[config.mk]
export PLATFORM = asap7
export DESIGN_NAME = complex_divider
export DESIGN_NICKNAME = d
export VERILOG_FILES = /design/src/rtl/complex_divider.sv
export SDC_FILE = /design/constraint.sdc
export NUM_CORES = 2
export LEC_CHECK = 0
export BUFFER_PORTS_ARGS = -buffer_cell BUFx2_ASAP7_75t_R
export CAP_MARGIN = 15
export CORE_ASPECT_RATIO = 0.8
export CORE_MARGIN = 1
export CORE_UTILIZATION = 40
export CORNER = WC
export CTS_CLUSTER_DIAMETER = 15
export DETAILED_ROUTE_END_ITERATION = 16
export GPL_ROUTABILITY_DRIVEN = 0
export PLACE_DENSITY = 0.65
export SYNTH_ARGS = -nofsm -noshare
export SYNTH_HDL_FRONTEND = slang
export SYNTH_SLANG_ARGS = --single-unit
export TNS_END_PERCENT = 10
[constraint.sdc]
# times in ps, capacitances in fF
create_clock -name Clk -period 1870 [get_ports Clk]
set_input_delay 374 -clock Clk [delete_from_list [all_inputs] [get_ports Clk]]
set_output_delay 374 -clock Clk [all_outputs]
set_load 1 [all_outputs]
[src/rtl/complex_divider.sv]
// Complex divider: q = (x + jy) / (c + jd), computed as two parallel restoring divisions of
// the real and imaginary numerator magnitudes by D = c*c + d*d, one quotient bit per cycle.
// Results are truncated toward zero and saturated to signed 8 bits; D = 0 yields 0x7F7F
// with DivZero set.
module complex_divider (
  input  logic        Clk,
  input  logic        Reset,
  input  logic        InValid,
  output logic        InReady,
  input  logic [33:0] Dividend,
  input  logic [15:0] Divisor,
  output logic        OutValid,
  input  logic        OutReady,
  output logic [15:0] Quotient,
  output logic        DivZero
);

  typedef enum logic [1:0] {StIdle, StPrep, StDiv, StDone} state_e;

  localparam logic [4:0] LastIter = 5'd24;

  state_e state_q, state_d;

  // Captured operands
  logic signed [16:0] x_q, y_q;
  logic signed [7:0]  c_q, d_q;

  // PREP takes two cycles: products first, then magnitudes/signs from the registered
  // numerators, so the D = 0 decision also works from a registered D.
  logic               prep_q;

  logic signed [25:0] num_re_q, num_im_q;
  logic [15:0]        den_q;
  logic               neg_re_q, neg_im_q;
  logic [24:0]        sh_re_q, sh_im_q;
  logic [15:0]        rem_re_q, rem_im_q;
  logic [24:0]        quo_re_q, quo_im_q;
  logic [4:0]         count_q;
  logic [15:0]        quotient_q;
  logic               div_zero_q;

  // Numerator / denominator arithmetic on the captured operands
  logic signed [25:0] xe, ye, ce, de;
  logic signed [25:0] nr_c, ni_c;
  logic signed [15:0] c16, d16;
  logic [15:0]        den_c;
  logic [24:0]        mag_re_c, mag_im_c;

  // Products and magnitudes; magnitudes need 25 bits since |num| can reach exactly 2^24
  always_comb begin
    xe    = {{9{x_q[16]}}, x_q};
    ye    = {{9{y_q[16]}}, y_q};
    ce    = {{18{c_q[7]}}, c_q};
    de    = {{18{d_q[7]}}, d_q};
    nr_c  = xe * ce + ye * de;
    ni_c  = ye * ce - xe * de;
    c16   = {{8{c_q[7]}}, c_q};
    d16   = {{8{d_q[7]}}, d_q};
    den_c = c16 * c16 + d16 * d16;
    mag_re_c = num_re_q[25] ? (~num_re_q[24:0] + 25'd1) : num_re_q[24:0];
    mag_im_c = num_im_q[25] ? (~num_im_q[24:0] + 25'd1) : num_im_q[24:0];
  end

  // One restoring-division step for each part
  logic [16:0] trial_re, trial_im, diff_re, diff_im;
  logic        ge_re, ge_im;
  logic [15:0] rem_re_c, rem_im_c;
  logic [24:0] quo_re_c, quo_im_c;

  // Shift in the next numerator bit, subtract D when it fits
  always_comb begin
    trial_re = {rem_re_q, sh_re_q[24]};
    trial_im = {rem_im_q, sh_im_q[24]};
    diff_re  = trial_re - {1'b0, den_q};
    diff_im  = trial_im - {1'b0, den_q};
    ge_re    = trial_re >= {1'b0, den_q};
    ge_im    = trial_im >= {1'b0, den_q};
    rem_re_c = ge_re ? diff_re[15:0] : trial_re[15:0];
    rem_im_c = ge_im ? diff_im[15:0] : trial_im[15:0];
    quo_re_c = {quo_re_q[23:0], ge_re};
    quo_im_c = {quo_im_q[23:0], ge_im};
  end

  // Apply sign to an unsigned magnitude and clamp to [-128, 127]
  function automatic logic [7:0] sat_q(input logic neg, input logic [24:0] mag);
    logic [7:0] r;
    if (mag == 25'd0) begin
      r = 8'h00;
    end else if (!neg) begin
      r = (mag > 25'd127) ? 8'h7F : mag[7:0];
    end else begin
      r = (mag > 25'd128) ? 8'h80 : (~mag[7:0] + 8'd1);
    end
    return r;
  endfunction

  // State register
  always_ff @(posedge Clk) begin
    if (Reset) state_q <= StIdle;
    else       state_q <= state_d;
  end

  // Next state and handshake outputs
  always_comb begin
    state_d  = state_q;
    InReady  = 1'b0;
    OutValid = 1'b0;
    case (state_q)
      StIdle: begin
        InReady = 1'b1;
        if (InValid) state_d = StPrep;
      end
      StPrep: begin
        if (prep_q) state_d = (den_q == 16'd0) ? StDone : StDiv;
      end
      StDiv: begin
        if (count_q == LastIter) state_d = StDone;
      end
      StDone: begin
        OutValid = 1'b1;
        if (OutReady) state_d = StIdle;
      end
      default: state_d = StIdle;
    endcase
  end

  // Datapath: capture, prepare, iterate, register the signed saturated result
  always_ff @(posedge Clk) begin
    if (Reset) begin
      x_q        <= '0;
      y_q        <= '0;
      c_q        <= '0;
      d_q        <= '0;
      prep_q     <= 1'b0;
      num_re_q   <= '0;
      num_im_q   <= '0;
      den_q      <= '0;
      neg_re_q   <= 1'b0;
      neg_im_q   <= 1'b0;
      sh_re_q    <= '0;
      sh_im_q    <= '0;
      rem_re_q   <= '0;
      rem_im_q   <= '0;
      quo_re_q   <= '0;
      quo_im_q   <= '0;
      count_q    <= '0;
      quotient_q <= '0;
      div_zero_q <= 1'b0;
    end else begin
      case (state_q)
        StIdle: begin
          prep_q <= 1'b0;
          if (InValid) begin
            x_q <= Dividend[33:17];
            y_q <= Dividend[16:0];
            c_q <= Divisor[15:8];
            d_q <= Divisor[7:0];
          end
        end
        StPrep: begin
          if (!prep_q) begin
            num_re_q <= nr_c;
            num_im_q <= ni_c;
            den_q    <= den_c;
            prep_q   <= 1'b1;
          end else begin
            neg_re_q <= num_re_q[25];
            neg_im_q <= num_im_q[25];
            sh_re_q  <= mag_re_c;
            sh_im_q  <= mag_im_c;
            rem_re_q <= '0;
            rem_im_q <= '0;
            quo_re_q <= '0;
            quo_im_q <= '0;
            count_q  <= '0;
            prep_q   <= 1'b0;
            if (den_q == 16'd0) begin
              quotient_q <= 16'h7F7F;
              div_zero_q <= 1'b1;
            end
          end
        end
        StDiv: begin
          sh_re_q  <= {sh_re_q[23:0], 1'b0};
          sh_im_q  <= {sh_im_q[23:0], 1'b0};
          rem_re_q <= rem_re_c;
          rem_im_q <= rem_im_c;
          quo_re_q <= quo_re_c;
          quo_im_q <= quo_im_c;
          count_q  <= count_q + 5'd1;
          if (count_q == LastIter) begin
            quotient_q <= {sat_q(neg_re_q, quo_re_c), sat_q(neg_im_q, quo_im_c)};
            div_zero_q <= 1'b0;
          end
        end
        default: ;
      endcase
    end
  end

  assign Quotient = quotient_q;
  assign DivZero  = div_zero_q;

endmodule

==> metrics.txt <==
outcome finished, final reports clean; post-synth design cell area between 500 and 600 um2; share of power burned in the clock network 0.067; CP max stage delay about 190 ps; cell row count between 100 and 150; commonest non-fill, non-tap cell in the layout INVx1; FFs w/ async S/R, synth 0; IO Count 73; startpoint type of the worst setup path flip-flop; Post-Route WL 12600 um; vias in the first global route ~35000; DR iter-0 viols 938; Die H 35.5 um; Final period util 0.822; all-layer global routing usage 0.0964; placed cells 4950; P_int 1.00 mW; Crit Path Class flip-flop to flip-flop; share of layout cells above drive strength 1 0.313; unique cell type count in the Yosys netlist just under 50; IR drop worst, VDD approximately 3.7 mV; syn_nets 5567; Std-Cell Core Area 1390 um2; CP Cell Sequence BUFx2, NOR2x1, FAx1, INVx1, FAx1, INVx1, FAx1, INVx1, FAx1, INVx1, FAx1, INVx1, FAx1, XOR2x2, AND4x1, AO211x2, AO211x2, AO221x1, NAND2x1, MAJx2, MAJx2, XNOR2x1, OA211x2; sequential share of the synthesized area 0.143; top_reg_cell synth DFFHQNx1; crit path DAT about 1700 ps; DIE AREA ~1600 um2; nature of the critical path endpoint flip-flop; flop and latch count out of synthesis 275; worst-path maximum fanout 38; M2 wire length between 4000 and 5000 um; CTS tree done; LEAKAGE 6710 nW; drt pass-1 iters 4; worst slew pin tran 297 ps; Final Slew Violations 0; Antenna Nets Post-Route 0; Crit path top cell by count FAx1; cell taking the most area after synthesis FAx1; DP Wirelength 9730 um; Psw about 820 uW; first-pass GRT wire length ~20000 um; RSZ-0062 raised after global routing no; clock latency on the worst-skew pair 142 ps; final setup TNS 0 ps; switching share of total power 0.449; final worst path period need 1537 ps; via count 37900; DR WL M3 6080 um; Inserted Diodes 0; H-Tree Depth 1; sequential share of power 0.112; PostCTS Resize Cnt 0; top post-synthesis cells by area FAx1, DFFHQNx1, INVx1; PD cells 3280 nW/um2; final hold viol count 0; Comb pwr share 0.821; Relative slew margins 0.0717; Post-CTS Setup Inserts 0; vias per inst 7.61; average routed wire per standard cell 2.53 um; CTS Hold Buffers Added 0; Worst Path Required 2002 ps; Cell Count, Final, Fillers Out 4983; drt drc 0; largest net degree at the start of global routing 111; Area Overhead vs Synth -0.860%; initial core utilization 0.405; Reg clk slew, reported paths 28 ps; M4 WL post-DR about 1600 um; Mapped Avg Cell Area 0.114 um2; total grt overflow 0; most frequent cells in the layout INVx1, FAx1, NOR2x1; Clock Skews between 15 and 20 ps; Cell Area, Placed ~550 um2; Yosys warnings 1; clock sink total 275; Final #Nets 5288; Crit-path slowest cell DFFHQNx3; max-cap viol count 0; Hold WC Path Type flip-flop to flip-flop; post-route design area 558 um2; chip width 43.9 um; Clock Path Buffers 3; Max Fclk 651 MHz; area share of the leading cell type in the synthesized netlist 0.207; final setup vio count 0; Clock Tree Root BUFx8; IO Port Bufs 72; Tot Pwr roughly 1.8 mW; CTS buffer count 19; Syn Inst Count 4942
==> worst max-delay path: cells and delay by family (launching register included) <==
family	cells	cell delay, ps
adders and majority gates	8	591
and+or+nand+nor	3	133
AOI/OAI and AO/OA	4	214
buffers and inverters	6	275
DFF	1	189
xor gates and xnor gates	2	120
==> power by group through the flow <==
stage	clock (mW)	sequential [mW]	combinational [mW]
after detailed placement	0	0.209	1.50
after CTS	0.125	0.204	1.51
after global routing	0.129	0.206	1.57
after global placement	0	0.209	1.50
after floorplan	0	0.187	1.39
final	0.123	0.205	1.50
==> Yosys cell counts, drive strengths merged, types with 40 or more instances <==
cell type / instances
AND2: 235
AND3: 73
AO21: 187
AOI211: 40
BUF: 451
DFFHQN: 275
FA: 571
INV: 1090
MAJ: 90
NAND2: 162
NOR2: 430
OA21: 73
OA211: 211
OAI22: 62
OR2: 209
OR3: 119
XNOR2: 297
XOR2: 113
==> cell families after synthesis <==
| group | Yosys count | synth area share |
|---|---|---|
| AO/OA/AOI/OAI | 753 | 0.158 |
| AND/OR/NAND/NOR | 1302 | 0.208 |
| XOR/XNOR | 410 | 0.117 |
| buffers and inverters | 1541 | 0.146 |
| flip-flops | 275 | 0.143 |
| adder cells (fa/ha/maj) | 661 | 0.228 |
==> per-layer routing <==
metal	up-vias	share of wire	GRT usage
M3	2428	0.48	0.192
M7	-	0	0
M5	2	0.015	0.00964
M1	13300	-	-
M6	0	0	0
M4	113	0.12	0.0232
M2	22100	0.38	0.244
==> flip-flops by register name (all words and copies together), names as in the netlist, 2 cells and up <==
| register | flops |
|---|---|
| num_im_q | 26 |
| num_re_q | 26 |
| sh_im_q | 25 |
| sh_re_q | 25 |
| quo_im_q | 24 |
| quo_re_q | 24 |
| x_q | 17 |
| y_q | 17 |
| Quotient | 16 |
| den_q | 16 |
| rem_im_q | 16 |
| rem_re_q | 16 |
| c_q | 8 |
| d_q | 8 |
| count_q | 5 |
| state_q | 2 |
==> path summary, 6_finish.rpt <==
| path | from | to | slack, ps | cells past startpoint |
|---|---|---|---|---|
| max | c_q[4] | num_re_q[24] | 333 | 23 |
| min | sh_im_q[1] | sh_im_q[2] | 74 | 1 |
| max reg2reg | c_q[4] | num_re_q[24] | 333 | 23 |
| min reg2reg | sh_im_q[1] | sh_im_q[2] | 74 | 1 |
==> final cells by class <==
class,count,area [um2]
multi-input combinational,3126,400
timing repair buffer,151,11.7
clock buffer,28,7.39
inverter,1090,47.8
fill,6664,832
clock inverter,5,1.11
sequential,275,80.6
tap,308,8.98
==> stage by stage <==
step / hold slack, ps / setup WS, ps / utilization
2_1_floorplan: 74.5 / 359 / -
3_3_place_gp: 81.8 / 361 / 0.395
3_5_place_dp: 81.0 / 345 / 0.395
4_1_cts: 75.4 / 340 / 0.401
5_1_grt: 78.9 / 265 / 0.401
6_report: 73.8 / 333 / 0.401
No activity file was read; power rests on OpenSTA's default activity.
